[config.mk]
export PLATFORM = ihp-sg13g2
export DESIGN_NAME = cla_seq_adder
export DESIGN_NICKNAME = d
export VERILOG_FILES = /design/src/rtl/cla_pkg.sv /design/src/rtl/cla_group.sv /design/src/rtl/cla_seq_adder.sv
export SDC_FILE = /design/constraint.sdc
export NUM_CORES = 1
export LEC_CHECK = 0
export ABC_AREA = 1
export BUFFER_PORTS_ARGS = -buffer_cell sg13g2_buf_2
export CAP_MARGIN = 20
export CORE_ASPECT_RATIO = 1.4
export CORE_MARGIN = 20
export CORE_UTILIZATION = 45
export CTS_BUF_LIST = sg13g2_buf_8
export DETAILED_ROUTE_END_ITERATION = 10
export HOLD_SLACK_MARGIN = 0.03
export PLACE_DENSITY = 0.65
export REMOVE_ABC_BUFFERS = 1
export SYNTH_ARGS = -nofsm -noshare
export SYNTH_HDL_FRONTEND = slang
export SYNTH_SLANG_ARGS = --single-unit
[constraint.sdc]
create_clock -name clk -period 2 [get_ports clk]
set_input_delay 0.3 -clock clk [delete_from_list [all_inputs] [get_ports clk]]
set_output_delay 0.3 -clock clk [all_outputs]
set_load 0.005 [all_outputs]
[src/rtl/cla_pkg.sv]
// Shared definitions for the sequential carry-lookahead adder.
// Holds the FSM state encoding and the index-width sizing helper.
// No logic of its own; imported by cla_seq_adder.
package cla_pkg;

  typedef enum logic [1:0] {
    IDLE = 2'd0,
    CALC = 2'd1,
    DONE = 2'd2
  } state_e;

  // Bits needed to count 0..n-1, never fewer than one.
  function automatic int clog2(input int n);
    int r;
    r = 0;
    for (int i = 0; i < 31; i++) begin
      if ((1 << i) < n) r = i + 1;
    end
    return (r < 1) ? 1 : r;
  endfunction

endpackage

[src/rtl/cla_group.sv]
// One GROUP-bit carry-lookahead slice: sum, carry out and carry into the slice MSB.
// Latency: purely combinational.
// Backpressure: none; the owning FSM decides when the result is used.
module cla_group #(
  parameter int GROUP = 4
) (
  input  logic [GROUP-1:0] a,
  input  logic [GROUP-1:0] b,
  input  logic             cin,
  output logic [GROUP-1:0] sum,
  output logic             cout,
  output logic             c_msb
);

  logic [GROUP-1:0] g;
  logic [GROUP-1:0] p;
  logic [GROUP:0]   c;
  logic             acc;
  logic             prod;

  assign g = a & b;
  assign p = a ^ b;

  // Every carry is a flat sum of products of g, p and cin, so no carry waits on another.
  always_comb begin
    c    = '0;
    acc  = 1'b0;
    prod = 1'b0;
    c[0] = cin;
    for (int i = 0; i < GROUP; i++) begin
      acc = 1'b0;
      for (int j = 0; j <= i; j++) begin
        prod = g[j];
        for (int k = j + 1; k <= i; k++) begin
          prod = prod & p[k];
        end
        acc = acc | prod;
      end
      prod = cin;
      for (int k = 0; k <= i; k++) begin
        prod = prod & p[k];
      end
      c[i+1] = acc | prod;
    end
  end

  assign sum   = p ^ c[GROUP-1:0];
  assign cout  = c[GROUP];
  assign c_msb = c[GROUP-1];

endmodule

[src/rtl/cla_seq_adder.sv]
// Multi-cycle WIDTH-bit adder: one GROUP-bit lookahead slice per clock, carry held in a register.
// Latency: out_valid rises after edge NUM_GROUPS counted from the input handshake edge (edge 0).
// Backpressure: in_ready only in IDLE; the result sits in DONE until out_ready is seen on an edge.
module cla_seq_adder
  import cla_pkg::*;
#(
  parameter int WIDTH = 16,
  parameter int GROUP = 4
) (
  input  logic             clk,
  input  logic             rst,
  input  logic             in_valid,
  output logic             in_ready,
  input  logic [WIDTH-1:0] A,
  input  logic [WIDTH-1:0] B,
  input  logic             Cin,
  output logic             out_valid,
  input  logic             out_ready,
  output logic [WIDTH-1:0] S,
  output logic             Cout,
  output logic             Ovf
);

  localparam int NUM_GROUPS = WIDTH / GROUP;
  localparam int IDX_W      = clog2(NUM_GROUPS);
  localparam logic [IDX_W-1:0] LAST_IDX = IDX_W'(NUM_GROUPS - 1);

  state_e           state_q, state_d;
  logic [IDX_W-1:0] idx_q, idx_d;
  logic             carry_q, carry_d;
  logic [WIDTH-1:0] a_q, a_d;
  logic [WIDTH-1:0] b_q, b_d;
  logic [WIDTH-1:0] s_q, s_d;
  logic             cout_q, cout_d;
  logic             ovf_q, ovf_d;
  // Keeps in_ready low until the first edge after reset release.
  logic             rdy_en_q;

  int               base;
  logic [GROUP-1:0] slice_a;
  logic [GROUP-1:0] slice_b;
  logic [GROUP-1:0] slice_sum;
  logic             slice_cout;
  logic             slice_cmsb;

  assign base    = int'(idx_q) * GROUP;
  assign slice_a = a_q[base +: GROUP];
  assign slice_b = b_q[base +: GROUP];

  cla_group #(
    .GROUP(GROUP)
  ) u_group (
    .a    (slice_a),
    .b    (slice_b),
    .cin  (carry_q),
    .sum  (slice_sum),
    .cout (slice_cout),
    .c_msb(slice_cmsb)
  );

  // Next-state and handshake outputs; idx stops at the last slice instead of wrapping.
  always_comb begin
    state_d   = state_q;
    idx_d     = idx_q;
    carry_d   = carry_q;
    a_d       = a_q;
    b_d       = b_q;
    s_d       = s_q;
    cout_d    = cout_q;
    ovf_d     = ovf_q;
    in_ready  = 1'b0;
    out_valid = 1'b0;
    case (state_q)
      IDLE: begin
        in_ready = rdy_en_q;
        if (in_valid && rdy_en_q) begin
          a_d     = A;
          b_d     = B;
          carry_d = Cin;
          idx_d   = '0;
          state_d = CALC;
        end
      end
      CALC: begin
        s_d[base +: GROUP] = slice_sum;
        carry_d            = slice_cout;
        if (idx_q == LAST_IDX) begin
          cout_d  = slice_cout;
          ovf_d   = slice_cmsb ^ slice_cout;
          state_d = DONE;
        end else begin
          idx_d = idx_q + IDX_W'(1);
        end
      end
      DONE: begin
        out_valid = 1'b1;
        if (out_ready) state_d = IDLE;
      end
      default: state_d = IDLE;
    endcase
  end

  // State and datapath registers; reset clears everything, including the visible result.
  always_ff @(posedge clk or posedge rst) begin
    if (rst) begin
      state_q  <= IDLE;
      idx_q    <= '0;
      carry_q  <= 1'b0;
      a_q      <= '0;
      b_q      <= '0;
      s_q      <= '0;
      cout_q   <= 1'b0;
      ovf_q    <= 1'b0;
      rdy_en_q <= 1'b0;
    end else begin
      state_q  <= state_d;
      idx_q    <= idx_d;
      carry_q  <= carry_d;
      a_q      <= a_d;
      b_q      <= b_d;
      s_q      <= s_d;
      cout_q   <= cout_d;
      ovf_q    <= ovf_d;
      rdy_en_q <= 1'b1;
    end
  end

  assign S    = s_q;
  assign Cout = cout_q;
  assign Ovf  = ovf_q;

endmodule

== Yosys cells after proc, flatten, opt, wreduce, memory -nomap -nowiden ==
Index checks and enable logic that the tools add are counted.

* Flip-flop bits (word level): 56
* Bits of input ports: 37
* Logic and storage cells: 66

* $add $sub $neg: 2
* Equality and inequality tests: 7
* Shift-type cells: 4
* Mux-type cells: 12
* Bitwise operators: 24
* Reduce and logical (&&, ||, !) cells: 8

{| class="wikitable"
|+ Operators with widths
! operator !! number
|-
| $neg A4 Y33 || 1
|-
| $shift A4 B33 Y16 const A || 1
|-
| $shiftx A4 B33 Y16 || 1
|-
| $shiftx A16 B5 Y4 || 2
|-
| $bwmux W16 || 1
|-
| $and A1 B1 Y1 || 10
|-
| $mux W2 || 5
|-
| $or A1 B1 Y1 || 10
|-
| $ne A2 B2 Y1 const B || 4
|-
| $xor A4 B4 Y4 || 2
|-
| $pmux W2 S3 || 1
|-
| $reduce_and A2 Y1 || 3
|-
| $reduce_and A3 Y1 || 2
|-
| $and A4 B4 Y4 || 1
|-
| $eq A2 B2 Y1 const B || 2
|-
| $pmux W2 S2 || 1
|-
| $mux W1 || 3
|-
| $add A2 B1 Y2 const B || 1
|-
| $eq A2 B1 Y1 const B || 1
|-
| $logic_not A2 Y1 || 1
|-
| $pmux W1 S2 || 1
|-
| $reduce_bool A2 Y1 || 1
|-
| $logic_and A1 B1 Y1 || 1
|-
| $xor A1 B1 Y1 || 1
|}

== Depth between registers and ports, before layout ==
Gate-level depths: netlist of the first run.

* Depth after elaboration: 10
* Gate-level depth with buffers: 15
* Depth with buffers taken out: 15

== Hierarchy ==
From an unflattened synthesis of the first run, not the netlist that was laid out.

* Cells, all modules: 304
* Area, all modules: 4769.8 sq um

{| class="wikitable"
|+ Modules (own cells, without submodules)
! module !! instances !! cells an instance !! area an instance (sq um) !! sequential area each (sq um)
|-
| cla_seq_adder || 1 || 276 || 4499.4 || 2743.4
|-
| cla_group || 1 || 28 || 270.3 || 0.0
|}

== Least setup slack after synthesis of the first run ==
Ideal clock, no wire load.

* Path kind: reg2reg
* From: reg idx_q[0]
* To: reg carry_q
* Setup time: 117 ps
* Arrival time: 1138 ps
* Path slack: 745 ps
* Stages on the path, launching flop included: 15
* Buffers on the path: 1
* Cells stage by stage: dfrbpq_1 buf_16 nor2_2 nand2_1 o21ai_1 nor2_1 nand2_2 nand2_2 o21ai_1 nand2_2 nand2_2 nand2_2 nand2_2 nand2_1 nand2b_2

* Word-level cells in the longest chain between the ends: 10
* Elaborated cells on any way between the ends: 19
* Those cells by class: shift (2); mux (1); bitwise (16)

{| class="wikitable"
|+ RTL lines
! what !! RTL line !! RTL
|-
| start: declaration || cla_seq_adder.sv:29 || <nowiki>logic [IDX_W-1:0] idx_q, idx_d;</nowiki>
|-
| start signal: assignment || cla_seq_adder.sv:117 || <nowiki>idx_q <= idx_d;</nowiki>
|-
| $shiftx A16 B5 Y4, on equally long branches || cla_seq_adder.sv:47, cla_seq_adder.sv:48 ||
|-
| $and A4 B4 Y4 or $xor A4 B4 Y4 (tied branches) || cla_group.sv:21, cla_group.sv:22 ||
|-
| $and A1 B1 Y1 (3 in a row) || cla_group.sv:35 || <nowiki>prod = prod & p[k];</nowiki>
|-
| $or A1 B1 Y1 (3 in a row) || cla_group.sv:37 || <nowiki>acc = acc | prod;</nowiki>
|-
| $or A1 B1 Y1 (*) || cla_group.sv:43 || <nowiki>c[i+1] = acc | prod;</nowiki>
|-
| $pmux W1 S2 (*) || cla_seq_adder.sv:73 || <nowiki>case (state_q)</nowiki>
|-
| end signal: assignment || cla_seq_adder.sv:118 || <nowiki>carry_q <= carry_d;</nowiki>
|-
| end: declaration || cla_seq_adder.sv:30 || <nowiki>logic carry_q, carry_d;</nowiki>
|}

Mark *: on every way between the ends. The rest lies on a longest branch, timed or not.
A chain may end at the register's enable or synchronous reset.

== Worst setup path after layout of the first run ==
* From: reg idx_q[1]
* To: reg s_q[10], in the netlist S[10]

* Word-level cells in the longest chain between the ends: 10
* Elaborated cells on any way between the ends: 21
* Those cells by class: add/sub (1); shift (4); mux (1); bitwise (15)

{| class="wikitable"
|+ RTL lines
! what !! RTL line !! RTL
|-
| $shiftx A16 B5 Y4, on equally long branches || cla_seq_adder.sv:47, cla_seq_adder.sv:48 ||
|-
| $and A4 B4 Y4 or $xor A4 B4 Y4 (tied branches) || cla_group.sv:21, cla_group.sv:22 ||
|-
| $and A1 B1 Y1 (2 in a row) || cla_group.sv:35 ||
|-
| $or A1 B1 Y1 (2 in a row) || cla_group.sv:37 ||
|-
| $or A1 B1 Y1 || cla_group.sv:43 ||
|-
| $xor A4 B4 Y4 || cla_group.sv:47 || <nowiki>assign sum = p ^ c[GROUP-1:0];</nowiki>
|-
| $shiftx A4 B33 Y16 || cla_seq_adder.sv:85 || <nowiki>s_d[base +: GROUP] = slice_sum;</nowiki>
|-
| $bwmux W16 (*) || cla_seq_adder.sv:85 ||
|-
| end signal: assignment || cla_seq_adder.sv:111 || <nowiki>s_q <= '0;</nowiki>
|-
| end signal: assignment || cla_seq_adder.sv:121 || <nowiki>s_q <= s_d;</nowiki>
|-
| end: declaration || cla_seq_adder.sv:33 || <nowiki>logic [WIDTH-1:0] s_q, s_d;</nowiki>
|}

Marked as above.

==> results of run 1 <==
## critical path: stages (launching register included)
cell and delay [ns]:
dfrbpq_1 0.23, buf_1 0.16, nor2_2 0.07, buf_1 0.14
nand2_1 0.06, o21ai_1 0.06, inv_1 0.04, nand2_1 0.05
nand2_1 0.06, nand2_2 0.06, o21ai_1 0.15, xor2_1 0.21
mux2_1 0.13
## layout make-up
| cell class | instances | area (um^2) |
|---|---|---|
| fill | 550 | 4601 |
| sequential | 56 | 2743 |
| multi-input combinational | 161 | 1704 |
| timing repair buffer | 73 | 638.7 |
| clock buffer | 9 | 212.3 |
| inverter | 19 | 105.2 |
| tie | 1 | 7.258 |
## sequential cells by signal, summed over array words and instances (netlist names)
| signal | count |
|---|---|
| carry_q | 1 |
| Ovf | 1 |
| state_q | 2 |
| b_q | 16 |
| idx_q | 2 |
| S | 16 |
| rdy_en_q | 1 |
| a_q | 16 |
| Cout | 1 |
## through the flow
stage / hold WS (ns) / worst slack (ns) / power (mW) / std cells / util [%]
after floorplan: 0.2664 / 0.5104 / 3.543 / 237 / -
after global placement: 0.2844 / 0.5134 / 3.994 / 310 / 51.92
after detailed placement: 0.2871 / 0.4663 / 4.019 / 310 / 51.92
after CTS: 0.2888 / 0.4591 / 4.602 / 319 / 54.04
after global routing: 0.2930 / 0.3023 / 4.851 / 319 / 54.04
final: 0.2912 / 0.4565 / 4.556 / 319 / 54.04
## placed cells by master, fill, tap and decap left out, types with 11 or more instances in the layout
cell	count
a21oi_1	20
buf_1	16
inv_1	18
nand2_1	28
nand3_1	11
dfrbpq_1	56
mux2_1	30
nor2_1	30
buf_2	56
## where the power goes
group | internal (mW) | switching (mW)
clock network | 0.331 | 0.247
logic | 0.696 | 0.841
registers | 2.25 | 0.187
## synth_stat cells, drive strengths merged
cell type | n | area (um^2)
inv | 19 | 105.2
tiehi | 1 | 7.258
nor2b | 2 | 18.14
and2 | 1 | 9.072
a221oi | 1 | 14.52
mux2 | 30 | 544.3
nand2b | 5 | 50.80
buf | 6 | 97.98
nand2 | 37 | 301.2
o21ai | 8 | 72.58
and3 | 1 | 12.70
nand3 | 11 | 99.79
a21oi | 21 | 196.0
xnor2 | 3 | 43.55
nor2 | 34 | 261.3
xor2 | 1 | 14.52
dfrbpq | 56 | 2743
a22oi | 6 | 65.09
## logic make-up after synthesis
| logic type | Yosys count | synth area share [%] |
|---|---|---|
| and+or+nand+nor | 91 | 16.17 |
| other | 1 | 0.1558 |
| AOI/OAI and AO/OA | 36 | 7.475 |
| muxes | 30 | 11.69 |
| DFF | 56 | 58.90 |
| xor gates and xnor gates | 4 | 1.247 |
| buffers and inverters | 25 | 4.363 |
## layer usage
metal	up-vias	global-route usage [%]
Metal5	-	0
Metal4	0	0
Metal3	6	8.658
Metal2	785	14.82
Metal1	1008	-
## final timing paths
kind / from / to / slack (ns) / depth (start not counted)
min reg2reg: Ovf / Ovf / 0.29 / 2
min in group asynchronous: rst / Ovf / 0.48 / 2
max in group asynchronous: rst / S[10] / 1.09 / 4
max reg2reg: idx_q[1] / S[10] / 0.46 / 12
max: idx_q[1] / S[10] / 0.46 / 12
min: Ovf / Ovf / 0.29 / 2
==> impl_metrics.tcl, run 1 <==
set metrics [dict create \
    hold_class "reg -> reg" \
    worstPathMaxFanout 6 \
    taps 0 \
    leakage_nw 320.8 \
    clock-sinks 56 \
    postCtsResizedCells 0 \
    drtPass1Iterations 4 \
    hpwl_um 6314 \
    slew_headroom_pct 86.59 \
    cts_tree "built" \
    fp.coreArea_mm2 0.01001 \
    syn_inst 243 \
    clk_pin_slew_ns 0.03 \
    slew_viol_final 0 \
    root_buffer "buf_8" \
    drc 0 \
    clk_latency_ns 0.18 \
    clk_path_buf_depth 2 \
    cp.required_ns 2.06 \
    syn-cell-area_mm2 0.004658 \
    placementRows 31 \
    grt_pass1_wl_um 12560 \
    yosysUniqueCellTypes 25 \
    ant_nets 0 \
    nets 358 \
    drv_cap 0 \
    drt-wirelength-per-cell_um 24.49 \
    tns_ns 0 \
    hold_viol_final 0 \
    status "finished, final reports clean" \
    metal4_length_um 54 \
    htreeDepth 3 \
    ys_seq_area_share_pct 58.90 \
    ys_ff_latch 56 \
    wl_metal3_um 3462 \
    drive_above_1_share_pct 25.71 \
    finalCritPeriodShare_pct 77.17 \
    fp.dieW_um 126.0 \
    grt_overflow_total 0 \
    top_layer_used "Metal4" \
    cts_made_buffers 9 \
    die_y_um 160.4 \
    final_area_mm2 0.005411 \
    vias 1799 \
    yosysWarnings 1 \
    metal2Wirelength_um 4295 \
    worstMarginPinSlew_ns 0.3362 \
    drt_iter0_drc 82 \
    placed_cell_area_mm2 0.005198 \
    grt_max_degree 9 \
    vdd_ir_drop_max_mv 6.189 \
    antennaDiodeCount 0 \
    cp-end-kind "register" \
    setup_viol 0 \
    cp.arrival_ns 1.60 \
    cts_setup_buffers 0 \
    synth_area_per_cell_um2 19.17 \
    min_period_ns 1.543 \
    fin_worst_skew_ns 0.003211 \
    io_pins 57 \
    rsz0062_at_grt "no" \
    grt_usage_pct 5.690 \
    antenna_found_initial 0 \
    path_class "reg -> reg" \
    p_per_area_mw_per_mm2 842.0 \
    max_freq_mhz 647.9 \
    place_congestion 0.5038 \
    placement.io_buffers 56 \
    grt_pass1_vias 1979 \
    dieArea_mm2 0.02020 \
    start_util_pct 46.52 \
    area_growth_pct 16.17 \
    via_per_inst 5.639 \
    ctsHoldBuffers 0 \
    drv_fanout 0 \
    critPathLaunchType "register" \
    wirelength_um 7812 \
]
(Power assumes the default switching activity.)
==> run 2, diff against run 1 <==
==> constraint.sdc (replaced) <==
create_clock -name clk -period 1.6 [get_ports clk]
set_input_delay 0.24 -clock clk [delete_from_list [all_inputs] [get_ports clk]]
set_output_delay 0.24 -clock clk [all_outputs]
set_load 0.005 [all_outputs]
==> impl_metrics.tcl, run 2 (synthesis results as in run 1) <==
set metrics [dict create \
    status "finished, final reports clean" \
    area_growth_pct 16.98 \
    hold_viol_final 0 \
    cts_tree "built" \
    dp_cells 314 \
    grt_pass1_vias 1969 \
    drt_iter0_drc 70 \
    wirelength_um 7998 \
    grt_overflow_total 0 \
    regToRegStartpoint "idx_q[1]" \
    min_from "B[13]" \
    hold_class "in -> reg" \
    ant_nets 0 \
    io_pins 57 \
    grt_pass1_wl_um 12630 \
    final_area_mm2 0.005449 \
    final_cell_mix "buf_2, dfrbpq_1, mux2_1, nor2_1, nand2_1" \
    nets 363 \
    leakage_nw 314.0 \
    root_buffer "buf_8" \
    finalNonFillerCells 324 \
    worstPathMaxFanout 5 \
    metal2Wirelength_um 4474 \
    rr_worst_depth 13 \
    taps 0 \
    vias 1811 \
    drv_fanout 0 \
    dieArea_mm2 0.02020 \
    slew_viol_final 0 \
    finalCritPeriodShare_pct 88.99 \
    layout_commonest_cell "buf_2" \
    max_freq_mhz 702.3 \
    setup_viol 0 \
    clk_pin_slew_ns 0.03 \
    antenna_found_initial 0 \
    die_y_um 160.4 \
    htreeDepth 3 \
    slew_headroom_pct 85.98 \
    path_class "reg -> reg" \
    holdPathStages 3 \
    drive_above_1_share_pct 26.54 \
    clk_latency_ns 0.18 \
    hpwl_um 6498 \
    drc 0 \
    wl_metal3_um 3466 \
    metal4_length_um 57 \
    place_congestion 0.5050 \
    p_total_mw 5.778 \
    rsz0062_at_grt "no" \
    dp_slack_ns 0.1237 \
    layout_setup_ws_ns 0.1761 \
    drt-wirelength-per-cell_um 24.69 \
    critPathLaunchType "register" \
    worstMarginPinSlew_ns 0.3517 \
    placed_cell_area_mm2 0.005225 \
    via_per_inst 5.590 \
    cp-end-kind "register" \
    antennaDiodeCount 0 \
    cp.arrival_ns 1.49 \
    cts_made_buffers 9 \
    clk_path_buf_depth 2 \
    fp.dieW_um 126.0 \
    min_period_ns 1.424 \
    grt_max_degree 9 \
    drtPass1Iterations 4 \
    cp.required_ns 1.66 \
    hold_end "b_q[13]" \
    rr_endpoint "carry_q" \
    clock-sinks 56 \
    p_per_area_mw_per_mm2 1060 \
    fp.coreArea_mm2 0.01001 \
    fin_worst_skew_ns 0.003138 \
    vdd_ir_drop_max_mv 10.36 \
    start_util_pct 46.52 \
    grt_usage_pct 5.750 \
    placementRows 31 \
    rrSetupSlack_ns 0.18 \
    placement.io_buffers 56 \
    drv_cap 0 \
    ctsHoldBuffers 0 \
    tns_ns 0 \
]
[run 2: metrics by stage]
| stage | util, % | hold WS (ns) |
|---|---|---|
| final | 54.42 | 0.2419 |
| after global routing | 54.42 | 0.2317 |
| after CTS | 54.31 | 0.2311 |
| after detailed placement | 52.19 | 0.2838 |
| after global placement | 52.19 | 0.2894 |
| after floorplan | - | 0.2664 |
[run 2: worst max path at each step]
| stage | start | end | slack [ns] | cells after the start |
|---|---|---|---|---|
| after global routing | idx_q[1] | carry_q | 0.03 | 13 |
| after detailed placement | idx_q[0] | S[10] | 0.12 | 10 |
| after floorplan | state_q[1] | idx_q[0] | 0.11 | 5 |
| after CTS | idx_q[0] | S[10] | 0.11 | 10 |
| final | idx_q[1] | carry_q | 0.18 | 13 |
| after global placement | idx_q[1] | S[6] | 0.18 | 9 |
[run 2: area by class of cell]
class	instances	area (um^2)
tie	1	7.258
fill	572	4563
clock buffer	9	212.3
multi-input combinational	161	1704
timing repair buffer	78	675.0
sequential	56	2743
inverter	19	107.1
[run 2: power breakdown]
part	switching [mW]	internal (mW)
registers	0.242	2.82
logic	1.08	0.917
clock network	0.304	0.413
total	1.63	4.15
[run 2: timing repair]
item / CTS / global route
endpoints found under the setup margin: 0 / 7
endpoints found under the hold margin: 0 / 0
resized for setup: 0 / 1
setup buffers: 0 / 1
[run 2: metal layers]
metal | GRT usage (%) | part of all wire [%]
Metal3 | 8.853 | 43
Metal2 | 14.84 | 56
Metal4 | 0 | 0.71
Metal5 | 0 | 0
[run 2: worst max-delay path: stages (launching register included)]
cell and delay (ns):
dfrbpq_1 0.24, buf_1 0.15, nand2_1 0.10, o21ai_1 0.13
nor2_1 0.07, nand2_2 0.04, nand2_2 0.06, o21ai_1 0.16
nand2_2 0.10, nand2_2 0.06, nand2_2 0.06, nand2_2 0.04
nand2_1 0.06, nand2b_2 0.03
==> run 3, diff against run 2 <==
--- a/config.mk
+++ b/config.mk
@@ -5,7 +5,7 @@
 export SDC_FILE = /design/constraint.sdc
 export NUM_CORES = 1
 export LEC_CHECK = 0
-export ABC_AREA = 1
+export ABC_AREA = 0
 export BUFFER_PORTS_ARGS = -buffer_cell sg13g2_buf_2
 export CAP_MARGIN = 20
 export CORE_ASPECT_RATIO = 1.4
==> impl_metrics.tcl, run 3 <==
set metrics [dict create \
    wirelength_um 7402 \
    grt_usage_pct 5.414 \
    vias 1554 \
    ys_top_cells_by_count "dfrbpq_1, mux2_1, nor2_1" \
    rrSetupSlack_ns 0.20 \
    max_freq_mhz 713.0 \
    worstPathMaxFanout 4 \
    yosysUniqueCellTypes 26 \
    rr_worst_depth 7 \
    nFillCells 533 \
    nets 302 \
    status "finished, final reports clean" \
    slew_headroom_pct 89.00 \
    drc 0 \
    cp-startpoint "idx_q[0]" \
    ctsHoldBuffers 0 \
    grt_pass1_wl_um 11660 \
    synth_area_per_cell_um2 25.30 \
    taps 0 \
    tns_ns 0 \
    min_period_ns 1.403 \
    drt-wirelength-per-cell_um 28.14 \
    drv_cap 0 \
    clk_latency_ns 0.17 \
    hpwl_um 6159 \
    syn_inst 183 \
    ant_nets 0 \
    drt_iter0_drc 51 \
    syn-cell-area_mm2 0.004630 \
    min_from "A[0]" \
    cp-end-kind "register" \
    ys_seq_area_share_pct 59.25 \
    yosysWarnings 1 \
    io_pins 57 \
    cts_made_buffers 9 \
    fp.coreArea_mm2 0.01001 \
    clk_path_buf_depth 2 \
    root_buffer "buf_8" \
    start_util_pct 46.25 \
    place_congestion 0.5283 \
    drv_fanout 0 \
    netlist.area_leader.share_pct 59.25 \
    drtPass1Iterations 4 \
    grt_pass1_vias 1641 \
    ys.flop_type "dfrbpq_1" \
    clock-sinks 56 \
    critPathLaunchType "register" \
    yosys.area.top_type "dfrbpq_1" \
    htreeDepth 3 \
    fp.dieW_um 125.7 \
    placementRows 31 \
    ys_ff_latch 56 \
    endpoint "Ovf" \
    antenna_found_initial 0 \
    postCtsResizedCells 0 \
    antennaDiodeCount 0 \
    cp.required_ns 1.65 \
    clk_pin_slew_ns 0.03 \
    hold_class "in -> reg" \
    cp.arrival_ns 1.45 \
    finalCritPeriodShare_pct 87.66 \
    regToRegStartpoint "idx_q[0]" \
    final_cell_mix "buf_2, dfrbpq_1, mux2_1" \
    fin_worst_skew_ns 0.003179 \
    die_y_um 160.0 \
    rr_endpoint "Ovf" \
    drive_above_1_share_pct 28.14 \
    yosysMostFrequentCell "dfrbpq_1" \
    grt_max_degree 9 \
    hold_viol_final 0 \
    synthTopCellsByArea "dfrbpq_1, mux2_1, mux4_1" \
    layout_commonest_cell "buf_2" \
    worstMarginPinSlew_ns 0.2758 \
    dieArea_mm2 0.02012 \
    cts_tree "built" \
    via_per_inst 5.909 \
    slew_viol_final 0 \
    path_class "reg -> reg" \
    grt_overflow_total 0 \
    cts_setup_buffers 0 \
    area_growth_pct 17.16 \
    rsz0062_at_grt "no" \
    placement.io_buffers 56 \
    setup_viol 0 \
]
-- run 3: cell count changes in the layout (fill, tap and decap cells not counted), moves of 9 or more --
| cell | before | now |
|---|---|---|
| a21oi_1 | 20 | 4 |
| inv_1 | 17 | 6 |
| mux2_1 | 30 | 49 |
| nand2_1 | 28 | 5 |
| nand2_2 | 9 | 0 |
| nand3_1 | 11 | 2 |
| nor2_1 | 30 | 11 |
-- run 3: critical path, cell delays in order, from the launching register on --
cell	delay (ns)
dfrbpq_1	0.17
buf_1	0.16
mux4_1	0.31
and2_1	0.12
or2_1	0.13
o21ai_1	0.14
mux2_1	0.19
a21oi_1	0.07
-- run 3: through the flow --
step / std cells / hold slack (ns) / instance area [um^2] / utilization [%] / setup WS [ns]
floorplan: 177 / 0.2774 / 4527 / - / 0.1707
global placement: 254 / 0.2955 / 5213 / 52.07 / 0.2609
detailed placement: 254 / 0.3079 / 5213 / 52.07 / 0.1974
CTS: 263 / 0.2418 / 5425 / 54.19 / 0.1982
global route: 263 / 0.2343 / 5425 / 54.19 / 0.1607
finish: 263 / 0.2539 / 5425 / 54.19 / 0.1974
-- run 3: final cells by class --
cell class,count,area [um^2],share of cell area [%]
Multi-Input combinational cell,114,1744,32.14
Tie cell,1,7.258,0.1338
Timing Repair Buffer,77,685.8,12.64
Sequential cell,56,2743,50.57
Inverter,6,32.66,0.6020
Clock buffer,9,212.3,3.913
-- run 3: cell families (layout without fill, tap and decap cells) --
logic type	Yosys count	after routing	synth area share [%]
AO/OA/AOI/OAI	13	13	2.665
XOR/XNOR	7	7	2.194
buffers and inverters	12	92	2.939
flip-flops	56	56	59.25
multiplexers	57	57	25.78
other	1	1	0.1567
AND/OR/NAND/NOR	37	37	7.014
-- run 3: layer usage --
layer   track usage, %  vias up  wire length [um]
Metal1               -      862                 -
Metal3           8.061       26              3064
Metal5               0        -                 0
Metal4               0        0               117
Metal2           14.33      666              4220
-- run 3: worst min-delay path by stage --
stage | slack (ns) | endpoint | cells past startpoint
6_report | 0.25 | a_q[0] | 2
5_1_grt | 0.23 | b_q[0] | 2
4_1_cts | 0.24 | a_q[0] | 2
3_5_place_dp | 0.31 | Ovf | 2
3_3_place_gp | 0.30 | Cout | 2
2_1_floorplan | 0.28 | Cout | 2
Power of run 3 is not shown: default switching activity piles up to over one toggle a cycle in this logic, so the estimate is an artifact.
